[config.mk]
export PLATFORM = asap7
export DESIGN_NAME = axi_lite_initiator
export DESIGN_NICKNAME = d
export VERILOG_FILES = /design/src/rtl/axi_pkg.sv /design/src/rtl/axi_lite_initiator.sv
export SDC_FILE = /design/constraint.sdc
export NUM_CORES = 1
export LEC_CHECK = 0
export BUFFER_PORTS_ARGS = -buffer_cell BUFx2_ASAP7_75t_R
export CAP_MARGIN = 15
export CORE_UTILIZATION = 53
export CORNER = TC
export CTS_BUF_LIST = BUFx8_ASAP7_75t_R
export DETAILED_ROUTE_END_ITERATION = 10
export PLACE_DENSITY_LB_ADDON = 0.08
export SLEW_MARGIN = 25
export SYNTH_ARGS = -nofsm -noshare
export SYNTH_HDL_FRONTEND = slang
export SYNTH_SLANG_ARGS = --single-unit
export TNS_END_PERCENT = 10
[constraint.sdc]
# times in ps, capacitances in fF
create_clock -name a_clk -period 765 [get_ports a_clk]
set_clock_uncertainty 20 [all_clocks]
set_input_delay 114.75 -clock a_clk [delete_from_list [all_inputs] [get_ports a_clk]]
set_output_delay 114.75 -clock a_clk [all_outputs]
set_load 1 [all_outputs]
[src/rtl/axi_pkg.sv]
// Shared AXI-Lite definitions: response codes, initiator FSM states and fixed bus widths.
package axi_pkg;

    localparam int ADDR_W = 32;
    localparam int DATA_W = 32;
    localparam int STRB_W = 4;

    typedef enum logic [1:0] {
        OKAY   = 2'b00,
        EXOKAY = 2'b01,
        SLVERR = 2'b10,
        DECERR = 2'b11
    } resp_t;

    typedef enum logic [2:0] {
        IDLE    = 3'd0,
        WR_REQ  = 3'd1,
        WR_RESP = 3'd2,
        RD_REQ  = 3'd3,
        RD_RESP = 3'd4,
        RSP     = 3'd5
    } init_state_t;

endpackage

[src/rtl/axi_lite_initiator.sv]
// Single-outstanding AXI-Lite initiator: one command in, one AW/W/B or AR/R exchange, one response out.
// Optional macro AXI_LITE_INITIATOR_ALIGN_CHECK_EN rejects misaligned commands with SLVERR without touching the bus.
module axi_lite_initiator
    import axi_pkg::*;
(
    input  logic              a_clk,
    input  logic              a_reset,

    input  logic              cmd_valid,
    output logic              cmd_ready,
    input  logic              cmd_write,
    input  logic [ADDR_W-1:0] cmd_addr,
    input  logic [DATA_W-1:0] cmd_wdata,
    input  logic [STRB_W-1:0] cmd_wstrb,

    output logic              rsp_valid,
    input  logic              rsp_ready,
    output logic              rsp_write,
    output logic [DATA_W-1:0] rsp_rdata,
    output logic [1:0]        rsp_resp,

    output logic              aw_valid,
    input  logic              aw_ready,
    output logic [ADDR_W-1:0] aw_addr,

    output logic              w_valid,
    input  logic              w_ready,
    output logic [DATA_W-1:0] w_data,
    output logic [STRB_W-1:0] w_strb,

    input  logic              b_valid,
    output logic              b_ready,
    input  logic [1:0]        b_resp,

    output logic              ar_valid,
    input  logic              ar_ready,
    output logic [ADDR_W-1:0] ar_addr,

    input  logic              r_valid,
    output logic              r_ready,
    input  logic [DATA_W-1:0] r_data,
    input  logic [1:0]        r_resp
);

    init_state_t       state;
    init_state_t       state_next;

    logic              aw_done;
    logic              w_done;
    logic [ADDR_W-1:0] addr_q;
    logic [DATA_W-1:0] wdata_q;
    logic [STRB_W-1:0] wstrb_q;
    logic              write_q;
    logic [DATA_W-1:0] rdata_q;
    resp_t             resp_q;

    logic              cmd_hs;
    logic              aw_hs;
    logic              w_hs;
    logic              b_hs;
    logic              ar_hs;
    logic              r_hs;
    logic              rsp_hs;
    logic              misaligned;

`ifdef AXI_LITE_INITIATOR_ALIGN_CHECK_EN
    assign misaligned = (cmd_addr[1:0] != 2'b00);
`else
    assign misaligned = 1'b0;
`endif

    // Every output is decoded from registered state; only cmd_ready also sees the reset.
    assign cmd_ready = (state == IDLE) && !a_reset;
    assign aw_valid  = (state == WR_REQ) && !aw_done;
    assign w_valid   = (state == WR_REQ) && !w_done;
    assign b_ready   = (state == WR_RESP);
    assign ar_valid  = (state == RD_REQ);
    assign r_ready   = (state == RD_RESP);
    assign rsp_valid = (state == RSP);

    assign aw_addr   = addr_q;
    assign ar_addr   = addr_q;
    assign w_data    = wdata_q;
    assign w_strb    = wstrb_q;
    assign rsp_write = write_q;
    assign rsp_rdata = rdata_q;
    assign rsp_resp  = resp_q;

    assign cmd_hs = cmd_valid && cmd_ready;
    assign aw_hs  = aw_valid && aw_ready;
    assign w_hs   = w_valid && w_ready;
    assign b_hs   = b_valid && b_ready;
    assign ar_hs  = ar_valid && ar_ready;
    assign r_hs   = r_valid && r_ready;
    assign rsp_hs = rsp_valid && rsp_ready;

    always_ff @(posedge a_clk) begin
        if (a_reset) begin
            state <= IDLE;
        end else begin
            state <= state_next;
        end
    end

    // AW and W complete independently, so each half of the write is remembered until both are in.
    always_ff @(posedge a_clk) begin
        if (a_reset) begin
            aw_done <= 1'b0;
            w_done  <= 1'b0;
        end else if (cmd_hs) begin
            aw_done <= 1'b0;
            w_done  <= 1'b0;
        end else if (state == WR_REQ) begin
            if (aw_hs) begin
                aw_done <= 1'b1;
            end
            if (w_hs) begin
                w_done <= 1'b1;
            end
        end
    end

    always_ff @(posedge a_clk) begin
        if (a_reset) begin
            addr_q  <= '0;
            wdata_q <= '0;
            wstrb_q <= '0;
            write_q <= 1'b0;
            rdata_q <= '0;
            resp_q  <= OKAY;
        end else begin
            if (cmd_hs) begin
                addr_q  <= cmd_addr;
                wdata_q <= cmd_wdata;
                wstrb_q <= cmd_wstrb;
                write_q <= cmd_write;
                if (misaligned) begin
                    rdata_q <= '0;
                    resp_q  <= SLVERR;
                end
            end
            if (b_hs) begin
                rdata_q <= '0;
                resp_q  <= resp_t'(b_resp);
            end
            if (r_hs) begin
                rdata_q <= r_data;
                resp_q  <= resp_t'(r_resp);
            end
        end
    end

    always_comb begin
        state_next = state;
        case (state)
            IDLE: begin
                if (cmd_hs) begin
                    if (misaligned) begin
                        state_next = RSP;
                    end else if (cmd_write) begin
                        state_next = WR_REQ;
                    end else begin
                        state_next = RD_REQ;
                    end
                end
            end
            WR_REQ: begin
                if ((aw_done || aw_hs) && (w_done || w_hs)) begin
                    state_next = WR_RESP;
                end
            end
            WR_RESP: begin
                if (b_hs) begin
                    state_next = RSP;
                end
            end
            RD_REQ: begin
                if (ar_hs) begin
                    state_next = RD_RESP;
                end
            end
            RD_RESP: begin
                if (r_hs) begin
                    state_next = RSP;
                end
            end
            RSP: begin
                if (rsp_hs) begin
                    state_next = IDLE;
                end
            end
            default: begin
                state_next = IDLE;
            end
        endcase
    end

endmodule

[asap7_excerpts/config.mk]
# Excerpt of asap7/config.mk
# A value set with ?= is a default, which the design's own settings replace.
export DONT_USE_CELLS          = *x1p*_ASAP7* *xp*_ASAP7*
export DONT_USE_CELLS          += SDF* ICG*
export IO_PLACER_H             ?= M4
export IO_PLACER_V             ?= M5
export MIN_ROUTING_LAYER       ?= M2
export MIN_CLK_ROUTING_LAYER   ?= M4
export MAX_ROUTING_LAYER       ?= M7
[asap7_excerpts/tech.lef]
# Excerpt of asap7/lef/asap7_tech_1x_201209.lef
LAYER M1
  TYPE ROUTING ;
  DIRECTION VERTICAL ;
  PITCH 0.036 ;
  WIDTH 0.018 ;
END M1
LAYER M2
  TYPE ROUTING ;
  DIRECTION HORIZONTAL ;
  WIDTH 0.018 ;
  PITCH 0.045 0.036 ;
END M2
LAYER M3
  TYPE ROUTING ;
  DIRECTION VERTICAL ;
  PITCH 0.036 ;
  WIDTH 0.018 ;
END M3
LAYER M4
  TYPE ROUTING ;
  DIRECTION HORIZONTAL ;
  PITCH 0.048 ;
  WIDTH 0.024 ;
END M4
LAYER M5
  TYPE ROUTING ;
  DIRECTION VERTICAL ;
  PITCH 0.048 ;
  WIDTH 0.024 ;
END M5
LAYER M6
  TYPE ROUTING ;
  DIRECTION HORIZONTAL ;
  PITCH 0.064 ;
  WIDTH 0.032 ;
END M6
LAYER M7
  TYPE ROUTING ;
  DIRECTION VERTICAL ;
  PITCH 0.064 ;
  WIDTH 0.032 ;
  TYPE ROUTING ;
  DIRECTION VERTICAL ;
END M7
# Excerpt of asap7/lef/asap7sc7p5t_28_R_1x_220121a.lef
SITE asap7sc7p5t
  CLASS CORE ;
  SIZE 0.054 BY 0.270 ;
END asap7sc7p5t
[asap7_excerpts/setRC.tcl]
# Excerpt of asap7/setRC.tcl
# Resistance in kohm and capacitance in fF, per um of wire. Final timing uses extracted values instead.
set_layer_rc -layer M2 -resistance 4.62311E-02 -capacitance 1.84542E-01
set_layer_rc -layer M3 -resistance 3.63251E-02 -capacitance 1.53955E-01
set_layer_rc -layer M4 -resistance 2.03083E-02 -capacitance 1.89434E-01
set_layer_rc -layer M5 -resistance 1.93005E-02 -capacitance 1.71593E-01
set_layer_rc -layer M6 -resistance 1.18619E-02 -capacitance 1.76146E-01
set_layer_rc -layer M7 -resistance 1.25311E-02 -capacitance 1.47030E-01
set_wire_rc -signal -resistance 3.23151E-02 -capacitance 1.73323E-01
set_wire_rc -clock -resistance 5.13971E-02 -capacitance 1.44549E-01
[asap7_excerpts/cells.lib]
/* An excerpt, not the whole library; the values are those that the flow read. It holds, for a
   selection of cell families, the type with the most instances after synthesis of run 1. Some cells
   of the worst setup path after synthesis of run 1 are included. Some of that path's arcs have
   their delay table, in full. Units and nominal conditions, the same in each file, are given once.
   Other cells, attributes and tables are omitted. */
/* asap7/lib/NLDM/asap7sc7p5t_INVBUF_RVT_TT_nldm_220122.lib.gz */
library (asap7sc7p5t_INVBUF_RVT_TT_nldm_211120) {
  delay_model : table_lookup;
  capacitive_load_unit (1,ff);
  leakage_power_unit : "1pW";
  time_unit : "1ps";
  voltage_unit : "1V";
  nom_temperature : 25;
  nom_voltage : 0.7;
  operating_conditions (PVT_0P7V_25C) {
    process : 1;
    temperature : 25;
    voltage : 0.7;
  }
  lu_table_template (delay_template_7x7_x1) {
    variable_1 : input_net_transition;
    variable_2 : total_output_net_capacitance;
  }
  cell (BUFx2_ASAP7_75t_R) {
    area : 0.0729;
    leakage_power () {
      value : 136.426;
    }
    pin (Y) {
      direction : output;
      function : "A";
    }
    pin (A) {
      direction : input;
      capacitance : 0.534279;
    }
  }
  cell (BUFx3_ASAP7_75t_R) {
    area : 0.08748;
    pin (Y) {
      direction : output;
      function : "A";
      timing () {
        related_pin : "A";
        timing_sense : positive_unate;
        timing_type : combinational;
        cell_rise (delay_template_7x7_x1) {
          index_1 ("5, 10, 20, 40, 80, 160, 320");
          index_2 ("1.44, 2.88, 5.76, 11.52, 23.04, 46.08, 92.16");
          values ( \
            "15.3359, 17.743, 21.9643, 29.8402, 45.2127, 75.7325, 136.685", \
            "17.108, 19.5031, 23.7218, 31.6066, 46.9681, 77.5072, 138.462", \
            "20.3993, 22.7706, 26.961, 34.7612, 50.1283, 80.6707, 141.619", \
            "25.6271, 28.069, 32.3295, 40.228, 55.5787, 85.9752, 146.954", \
            "32.6833, 35.2581, 39.5581, 47.4627, 62.842, 93.3083, 154.336", \
            "41.9449, 44.8229, 49.3642, 57.2867, 72.6131, 103.187, 164.469", \
            "53.6869, 56.99, 62.0785, 70.2437, 85.4655, 115.86, 176.886" \
          );
        }
      }
    }
    pin (A) {
      direction : input;
      capacitance : 0.62959;
    }
  }
  cell (INVx1_ASAP7_75t_R) {
    area : 0.04374;
    leakage_power () {
      value : 51.1588;
    }
    pin (Y) {
      direction : output;
      function : "!A";
    }
    pin (A) {
      direction : input;
      capacitance : 0.619928;
    }
  }
  cell (INVx2_ASAP7_75t_R) {
    area : 0.05832;
    pin (Y) {
      direction : output;
      function : "!A";
      timing () {
        related_pin : "A";
        timing_sense : negative_unate;
        timing_type : combinational;
        cell_rise (delay_template_7x7_x1) {
          index_1 ("5, 10, 20, 40, 80, 160, 320");
          index_2 ("1.44, 2.88, 5.76, 11.52, 23.04, 46.08, 92.16");
          values ( \
            "6.49347, 9.41474, 15.2047, 26.5584, 49.3146, 94.8683, 185.85", \
            "8.27935, 11.1874, 16.9408, 28.3718, 51.0889, 96.5722, 187.521", \
            "11.0707, 14.8192, 20.7805, 32.1129, 54.7735, 100.292, 191.147", \
            "14.8689, 20.0835, 27.8112, 39.6002, 62.1793, 107.58, 198.812", \
            "20.0249, 27.2426, 38.1003, 53.869, 77.4781, 122.866, 213.88", \
            "27.0267, 36.9854, 52.263, 74.0819, 105.708, 153.744, 243.782", \
            "36.7686, 50.5268, 71.2707, 101.886, 145.512, 209.626, 305.512" \
          );
        }
      }
    }
    pin (A) {
      direction : input;
      capacitance : 1.19281;
    }
  }
}
/* asap7/lib/NLDM/asap7sc7p5t_OA_RVT_TT_nldm_211120.lib.gz */
library (asap7sc7p5t_OA_RVT_TT_nldm_211120) {
  cell (OAI21x1_ASAP7_75t_R) {
    area : 0.11664;
    leakage_power () {
      value : 140.085;
    }
    pin (Y) {
      direction : output;
      function : "(!A1 * !A2) + (!B)";
    }
    pin (A1) {
      direction : input;
      capacitance : 1.1124;
    }
    pin (A2) {
      direction : input;
      capacitance : 0.952497;
    }
    pin (B) {
      direction : input;
      capacitance : 1.25069;
    }
  }
}
/* asap7/lib/NLDM/asap7sc7p5t_SEQ_RVT_TT_nldm_220123.lib */
library (asap7sc7p5t_SEQ_RVT_TT_nldm_220123) {
  cell (DFFHQNx1_ASAP7_75t_R) {
    area : 0.2916;
    leakage_power () {
      value : 229.737;
    }
    pin (QN) {
      direction : output;
      function : "IQN";
    }
    pin (CLK) {
      direction : input;
      capacitance : 0.474736;
    }
    pin (D) {
      direction : input;
      capacitance : 0.558822;
    }
    ff (IQN,IQNN) {
      clocked_on : "CLK";
      next_state : "!D";
    }
  }
}
The excerpt's cells in the synthesized netlist of run 1
- cells by type (cell ; number ; total area (µm²)):
    INVx1 ; 110 ; 4.811
    DFFHQNx1 ; 108 ; 31.493
    OAI21x1 ; 72 ; 8.398
    BUFx2 ; 52 ; 3.791
    BUFx3 ; 14 ; 1.225
    INVx2 ; 1 ; 0.058
    types not in the excerpt (19) ; 181 ; 18.662
    all cells ; 538 ; 68.439

Slew, load and delay along the worst setup path after synthesis of run 1
No wires, ideal clock.
- kind: input-to-output
- input arrival: 114.8 ps
- arc by arc (cell ; pins ; edge in and out ; slew at the input (ps) ; fanout ; output load (fF) ; cell delay (ps) ; output arrival (ps)):
    BUFx6f ; A -> Y ; fall -> fall ; 0.0 ; 9 ; 5.45 ; 16.0 ; 130.8
    INVx2 ; A -> Y ; fall -> rise ; 10.9 ; 4 ; 2.05 ; 9.8 ; 140.6
    AND4x1 ; D -> Y ; rise -> rise ; 11.7 ; 1 ; 0.63 ; 30.2 ; 170.8
    BUFx3 ; A -> Y ; rise -> rise ; 13.9 ; 2 ; 3.04 ; 21.0 ; 191.8
- arrival: 191.8 ps
- required time: 630.2 ps
- path slack: 438.4 ps

==> flow_summary.toml, run 1 <==
[timing]
timing.final.crit_share_pct = 63.0
slew_viol_final = 0
finalHoldViolCount = 0
setup_viol = 0
max_freq_ghz = 2.08
maxSlewHeadroom_pct = 32.7
layout_min_cycle_time_ps = 482
rsz0062_at_grt = "false"
worstMarginPinSlew_ps = 215
finalSetupTns_ps = 0

[die]
num_rows = 41
die_width_um = 13.4
die_h_um = 13.4
core-area_um2 = 125
start_util_pct = 54.8
pin_count = 256
dieArea_um2 = 179

[global_route]
grt_start_max_net_pins = 67
top_usage_layer = "M2"
grt_use_m2_pct = 19.7
m4_usage_pct = 5.80
grt_use_total_pct = 9.63
grt_use_m3_pct = 15.7
grt_pass1_vias = 5090
grt_pass1_wl_um = 2230
overflow = 0

[outcome]
status = "complete, no violations"

[routing]
wl_um = 1440
wl_per_cell_um = 1.76
drt-pass1-iter-count = 4
ant_nets = 0
drc = 0
via_per_inst = 6.34
routed-via-count = 5202
drt_iter0_drc = 149

[finish]
layout_commonest_cell = "BUFx2"
n_antenna_cell = 0
fin_nets = 849
stdcell_area_um2 = 86.1
drive_above_1_share_pct = 52.4
area_delta_synth_final_pct = 25.8
mostFrequentLayoutCells = "BUFx2, INVx1, DFFHQNx1"

[place]
place_hpwl_um = 1130
placed_area_um2 = 84.0
place_congestion = 0.553
io_buffers = 255

[flow_run]
drv_cap = 0

[clock_network]
cts_tree = "built"
clk_pin_slew_ps = 18
ctsResizeCount = 0
postCtsHoldBufs = 0
clock_latency_ps = 55
cts.sinks = 108
cts_setup_buffers = 0
cts_buffers = 9
cts_max_path_buffers = 2
clockRootBuffer = "BUFx8"
h-tree-depth = 3

[critical_path]
cpPeakStageDelay_ps = 75
crit_required_ps = 794
reg2reg_slack_ps = 387
cp.arrival_ps = 510
start_kind = "input pin"
r2r_end = "ar_addr[12]"
reg2reg_depth = 4
path_cells = "BUFx3, INVx2, AND4x1, NAND2x2, BUFx6f, OAI21x1, OA21x2"
critPathKind = "input pin to flop"
crit_path_end_kind = "flop"
rr_startpoint = "state[0]"
crit_path_max_fanout = 66
cpMaxStageDelayCell = "NAND2x2"

[worst_hold_path]
hold_start = "ar_addr[23]"
whs_path_depth = 2
whs_endpoint = "ar_addr[23]"
min-delay-path-class = "flop to flop"

[synthesis]
synthXorXnorAreaFrac_pct = 0
synth-seq-cells = 108
syn_inst = 538
syn_nets = 652
synthAdderAreaFrac_pct = 0
ys_types = 25
ys_seq_area_share_pct = 46.0
yosys_warnings = 1
synth_compound_area_share_pct = 30.1
avgSynthCellArea_um2 = 0.127
synth_comb_area_leader = "compound AO/OA/AOI/OAI gates"
syn-cell-area_um2 = 68.4
synthSimpleGateAreaFrac_pct = 8.20

[pwr]
p_per_area_nw_per_um2 = 7840
leakage_nw = 80.2
ir_worst_vdd_mv = 4.08
[cells in the mapped netlist, drive strengths merged]
| cell type | instances | share of area, % |
|---|---|---|
| AND3 | 7 | 0.89 |
| OA21 | 69 | 10 |
| AO222 | 2 | 0.51 |
| OAI22 | 1 | 0.21 |
| INV | 111 | 7.1 |
| NAND2 | 4 | 0.60 |
| AOI21 | 2 | 0.34 |
| OAI21 | 72 | 12 |
| BUF | 72 | 8.6 |
| AND2 | 40 | 5.1 |
| AND4 | 1 | 0.15 |
| OA211 | 2 | 0.34 |
| NOR3 | 1 | 0.23 |
| DFFHQN | 108 | 46 |
| NOR2 | 3 | 0.38 |
| AO21 | 4 | 0.51 |
| OR3 | 1 | 0.13 |
| OR2 | 2 | 0.26 |
| OR4 | 3 | 0.45 |
| AO32 | 33 | 5.6 |
[sequential cells by signal, summed over array words and instances (netlist names)]
| register | flops |
|---|---|
| ar_addr | 32 |
| rsp_rdata | 32 |
| w_data | 32 |
| w_strb | 4 |
| state | 3 |
| rsp_resp | 2 |
| aw_done | 1 |
| rsp_write | 1 |
| w_done | 1 |
[final cells by class]
cell class,instances,area [µm²]
clock inverters,3,0.190
clock buffers,11,1.92
inverters,111,4.87
flip-flops and latches,108,31.5
repair buffers,258,19.0
fillers,676,38.9
well taps,82,2.39
multi-input cells,247,26.2
[worst max-delay path, delay by kind of cell]
kind            cells  cell delay (ps)
buf+inv             3              189
compound gates      2               51
simple gates        2              122
[power by group]
part | total (mW) | switching, mW | leakage (nW) | internal (mW)
Combinational | 0.281 | 0.129 | 53.1 | 0.152
Clock | 0.102 | 0.0523 | 2.81 | 0.0502
Sequential | 0.291 | 0.0366 | 24.3 | 0.254
[routing by layer]
metal	vias to the layer above	wire length (µm)
M7	-	0
M6	0	0
M5	0	154
M4	151	198
M3	387	585
M2	2561	505
M1	2103	-
[how the worst max path moves through the flow]
| stage | startpoint | endpoint | slack (ps) | depth (start not counted) |
|---|---|---|---|---|
| finish | a_reset | ar_addr[16] | 283 | 7 |
| detailed placement | a_reset | ar_addr[11] | 228 | 6 |
| global route | a_reset | ar_addr[18] | 271 | 7 |
| floorplan | a_reset | cmd_ready | 438 | 4 |
| global placement | a_reset | ar_addr[11] | 230 | 6 |
| CTS | a_reset | ar_addr[11] | 291 | 7 |
[kinds of logic after synthesis]
family	count (synthesis)
compound gates	185
flops	108
buf+inv	183
simple gates	62
[through the flow]
step	util, %	cells	total power, mW	worst slack, ps	hold WS [ps]
floorplan	-	538	0.511	438	45.2
global placement	67.2	806	0.577	230	46.9
detailed placement	67.2	806	0.581	228	47.4
CTS	68.9	820	0.679	291	47.7
global route	68.9	820	0.699	271	48.8
finish	68.9	820	0.674	283	47.2
Note: power is estimated with default switching activity, not from simulation.
==> inputs of run 2 (changes only) <==
- CORE_UTILIZATION: 53 -> 49
- clock period: 765 -> 450 ps (I/O delays scaled with it)
==> flow_summary.toml, run 2 (synthesis results as in run 1) <==
[clock_network]
clock_latency_ps = 55
ctsResizeCount = 0
cts_tree = "built"
h-tree-depth = 3
clockRootBuffer = "BUFx8"
cts_setup_buffers = 0
clk_pin_slew_ps = 18
cts_buffers = 9
cts.sinks = 108
postCtsHoldBufs = 0
cts_max_path_buffers = 2

[pwr]
p_int_mw = 0.772
combPwrFrac_pct = 42.5
netSwitchingFraction_pct = 32.4
ir_worst_vdd_mv = 4.33
leakage_nw = 81.4
seq_power_share_pct = 43.2
p_sw_mw = 0.370
p_per_area_nw_per_um2 = 13200
power.total_mw = 1.14
clkPwrFrac_pct = 14.2

[timing]
slew_viol_final = 0
finalSetupTns_ps = 0
finalHoldViolCount = 0
maxSlewHeadroom_pct = 33.2
worstMarginPinSlew_ps = 214
max_freq_ghz = 2.62
rsz0062_at_grt = "false"
timing.final.crit_share_pct = 84.7
setup_viol = 0
layout_min_cycle_time_ps = 381

[worst_hold_path]
whs_endpoint = "w_strb[3]"
hold_start = "cmd_wstrb[3]"
min-delay-path-class = "input pin to flop"
whs_path_depth = 2

[routing]
wl_um = 1500
route.m3.wl_um = 619
wl_per_cell_um = 1.81
routed-via-count = 5246
drt_iter0_drc = 193
via_per_inst = 6.35
drt-pass1-iter-count = 3
route.m4.wl_um = 175
drc = 0
ant_nets = 0
wl_m2_um = 536

[die]
die_h_um = 13.8
pin_count = 256
die_width_um = 13.8
num_rows = 43
core-area_um2 = 137
start_util_pct = 50.1
dieArea_um2 = 191

[critical_path]
cpMaxStageDelayCell = "DFFHQNx1"
critPathKind = "flop to output port"
reg2reg_slack_ps = 77
cp.arrival_ps = 294
cpPeakStageDelay_ps = 81
crit_path_end_kind = "output port"
path_cells = "INVx1, AND3x1, BUFx2"
reg2reg_depth = 6
start_kind = "flop"
crit_path_max_fanout = 20
crit_required_ps = 363
r2r_end = "w_data[23]"
rr_startpoint = "state[0]"

[global_route]
grt_use_total_pct = 9.50
grt_pass1_wl_um = 2380
overflow = 0
grt_start_max_net_pins = 114
grt_pass1_vias = 5189

[place]
place_congestion = 0.572
place_hpwl_um = 1140
placed_area_um2 = 84.4
io_buffers = 255

[flow_run]
drv_cap = 0

[finish]
n_antenna_cell = 0
mostFrequentLayoutCells = "BUFx2, INVx1, DFFHQNx1"
utilization_pct = 63.4
area_delta_synth_final_pct = 26.6
fillers = 765
fin_nets = 853
stdcell_area_um2 = 86.7
drive_above_1_share_pct = 52.6
layout_commonest_cell = "BUFx2"

[outcome]
status = "complete, no violations"
[run 2: cell types whose count changed in the layout (fill, tap and decap cells not counted), sizes merged]
cell / previous run / this run
BUF: 269 / 272
INV: 114 / 113
[run 2: cell type report]
type	instances	area [µm²]	area share (%)
tap	86	2.51	2.89
sequential	108	31.5	36.3
timing repair buffer	262	19.7	22.8
clock buffer	10	1.75	2.02
multi-input combinational	247	26.2	30.2
clock inverter	2	0.0875	0.101
inverter	111	4.87	5.62
[run 2: metrics by stage]
stage / setup WS, ps / hold slack [ps] / instances
2_1_floorplan: 174 / 45.2 / 538
3_3_place_gp: 121 / 46.9 / 813
3_5_place_dp: 109 / 47.4 / 813
4_1_cts: 69.2 / 12.7 / 825
5_1_grt: 55.4 / 10.7 / 826
6_report: 68.7 / 14.9 / 826
[run 2: worst max path at each step]
stage | from | to | depth (start not counted)
CTS | state[2] | r_ready | 3
floorplan | a_reset | w_data[0] | 9
global placement | state[2] | rsp_rdata[2] | 5
detailed placement | state[2] | rsp_rdata[15] | 5
finish | state[2] | r_ready | 3
global route | state[2] | r_ready | 3
[run 2: power by group through the flow]
stage | combinational, mW | sequential (mW) | clock (mW)
2_1_floorplan | 0.377 | 0.492 | 0
3_3_place_gp | 0.483 | 0.504 | 0
3_5_place_dp | 0.488 | 0.506 | 0
4_1_cts | 0.489 | 0.495 | 0.166
5_1_grt | 0.513 | 0.499 | 0.174
6_report | 0.486 | 0.494 | 0.163
[run 2: worst max-delay path, delay by kind of cell, from the launching register on]
kind	cells	cell delay (ps)
buffers and inverters	2	73
flip-flops	1	81
AND/OR/NAND/NOR	1	81
[run 2: layer usage]
| metal | global-route usage (%) | vias up |
|---|---|---|
| M5 | 7.33 | 2 |
| M3 | 15.7 | 370 |
| M6 | 0 | 0 |
| M1 | - | 2109 |
| M7 | 0 | - |
| M4 | 4.78 | 158 |
| M2 | 19.8 | 2607 |
==> inputs of run 3 (changes only) <==
- clock period: 450 -> 361 ps (I/O delays scaled with it)
==> flow_summary.toml, run 3 (synthesis results as in run 1) <==
[critical_path]
startpoint = "state[2]"
timing.critical_path.buf_inv = 2
start_kind = "flop"
r2r_end = "rsp_rdata[10]"
crit_path_max_fanout = 15
crit_path_end_kind = "output port"
cpPeakStageDelay_ps = 80
crit_end = "r_ready"
cp.arrival_ps = 272
cpMaxStageDelayCell = "DFFHQNx1"
reg2reg_slack_ps = 44
cp_top_family = "flip-flops"
critPathKind = "flop to output port"
cp.depth = 3
reg2reg_depth = 5
path_cells = "INVx1, AND3x1, BUFx2"
crit_required_ps = 287
rr_startpoint = "state[2]"

[finish]
utilization_pct = 66.9
n_antenna_cell = 0
fin_nets = 918
area_delta_synth_final_pct = 33.6
drive_above_1_share_pct = 56.6
mostFrequentLayoutCells = "BUFx2, INVx1, DFFHQNx1"
layout_commonest_cell = "BUFx2"
stdcell_area_um2 = 91.4

[routing]
via_per_inst = 6.11
drt-pass1-iter-count = 4
ant_nets = 0
routed-via-count = 5460
wl_um = 1510
drc = 0
wl_per_cell_um = 1.69
drt_iter0_drc = 188

[pwr]
leakage_nw = 85.6
ir_worst_vdd_mv = 5.25
p_per_area_nw_per_um2 = 15900

[timing]
worstMarginPinSlew_ps = 155
setup_viol = 0
rsz0062_at_grt = "false"
maxSlewHeadroom_pct = 51.6
timing.final.crit_share_pct = 95.9
holdWs_ps = 2.85
layout_min_cycle_time_ps = 346
max_freq_ghz = 2.89
finalHoldViolCount = 0
finalSetupTns_ps = 0
slew_viol_final = 0

[die]
num_rows = 43
dieArea_um2 = 191
die_width_um = 13.8
die_h_um = 13.8
start_util_pct = 50.1
core-area_um2 = 137
pin_count = 256

[place]
place_congestion = 0.575
place_hpwl_um = 1130
placed_area_um2 = 84.7
io_buffers = 255

[clock_network]
clockRootBuffer = "BUFx8"
clk_pin_slew_ps = 18
cts_max_path_buffers = 2
clock_latency_ps = 55
cts_setup_buffers = 0
cts_tree = "built"
cts.sinks = 108
h-tree-depth = 3
cts_buffers = 9

[global_route]
grt_pass1_wl_um = 2300
grt_start_max_net_pins = 73
overflow = 0
grt_use_total_pct = 9.20
grt_pass1_vias = 5166

[outcome]
status = "complete, no violations"

[worst_hold_path]
min-delay-path-class = "input pin to flop"
hold_start = "cmd_wdata[21]"

[flow_run]
drv_cap = 0
run 3: cell count changes in the layout (fill, tap and decap cells not counted), sizes merged:
cell / delta
INV: +1
BUF: +66
run 3: area by class of cell:
class                           instances  area [µm²]
Sequential cell                       108        31.5
Timing Repair Buffer                  327        24.3
Clock buffer                           11        1.92
Clock inverter                          3       0.175
Tap cell                               86        2.51
Inverter                              111        4.87
Multi-Input combinational cell        247        26.2
Fill cell                             709        45.2
run 3: how the worst min path moves through the flow:
stage / end / slack (ps) / depth (start not counted)
after detailed placement: w_data[14] / 47 / 2
after CTS: w_data[17] / 0.01 / 2
after floorplan: ar_addr[0] / 45 / 1
final: w_data[21] / 3 / 2
after global placement: w_data[2] / 47 / 2
after global routing: w_data[21] / -0.2 / 2
run 3: layer usage:
metal / GRT usage, % / vias up / routed length (µm)
M5: 6.54 / 0 / 148
M6: 0 / 0 / 0
M2: 18.3 / 2662 / 526
M3: 16.0 / 408 / 657
M1: - / 2241 / -
M7: 0 / - / 0
M4: 5.19 / 149 / 181
run 3: repair_timing:
item | in CTS | in global routing
hold buffers | 20 | 44
endpoints found under the hold margin | 20 | 44
resized for setup | 0 | 0
run 3: per-stage QoR:
stage	instances	power (mW)	setup slack (ps)
floorplan	538	1.08	98.5
global placement	815	1.23	51.4
detailed placement	815	1.24	45.5
CTS	849	1.45	16.4
global route	893	1.51	2.36
finish	893	1.45	14.7
run 3: where the power goes:
group / total (mW) / leakage [nW] / internal [mW] / switching, mW
Sequential: 0.613 / 24.3 / 0.538 / 0.0745
Clock: 0.218 / 2.78 / 0.106 / 0.112
Combinational: 0.623 / 58.6 / 0.339 / 0.284
Total: 1.45 / 85.6 / 0.983 / 0.470
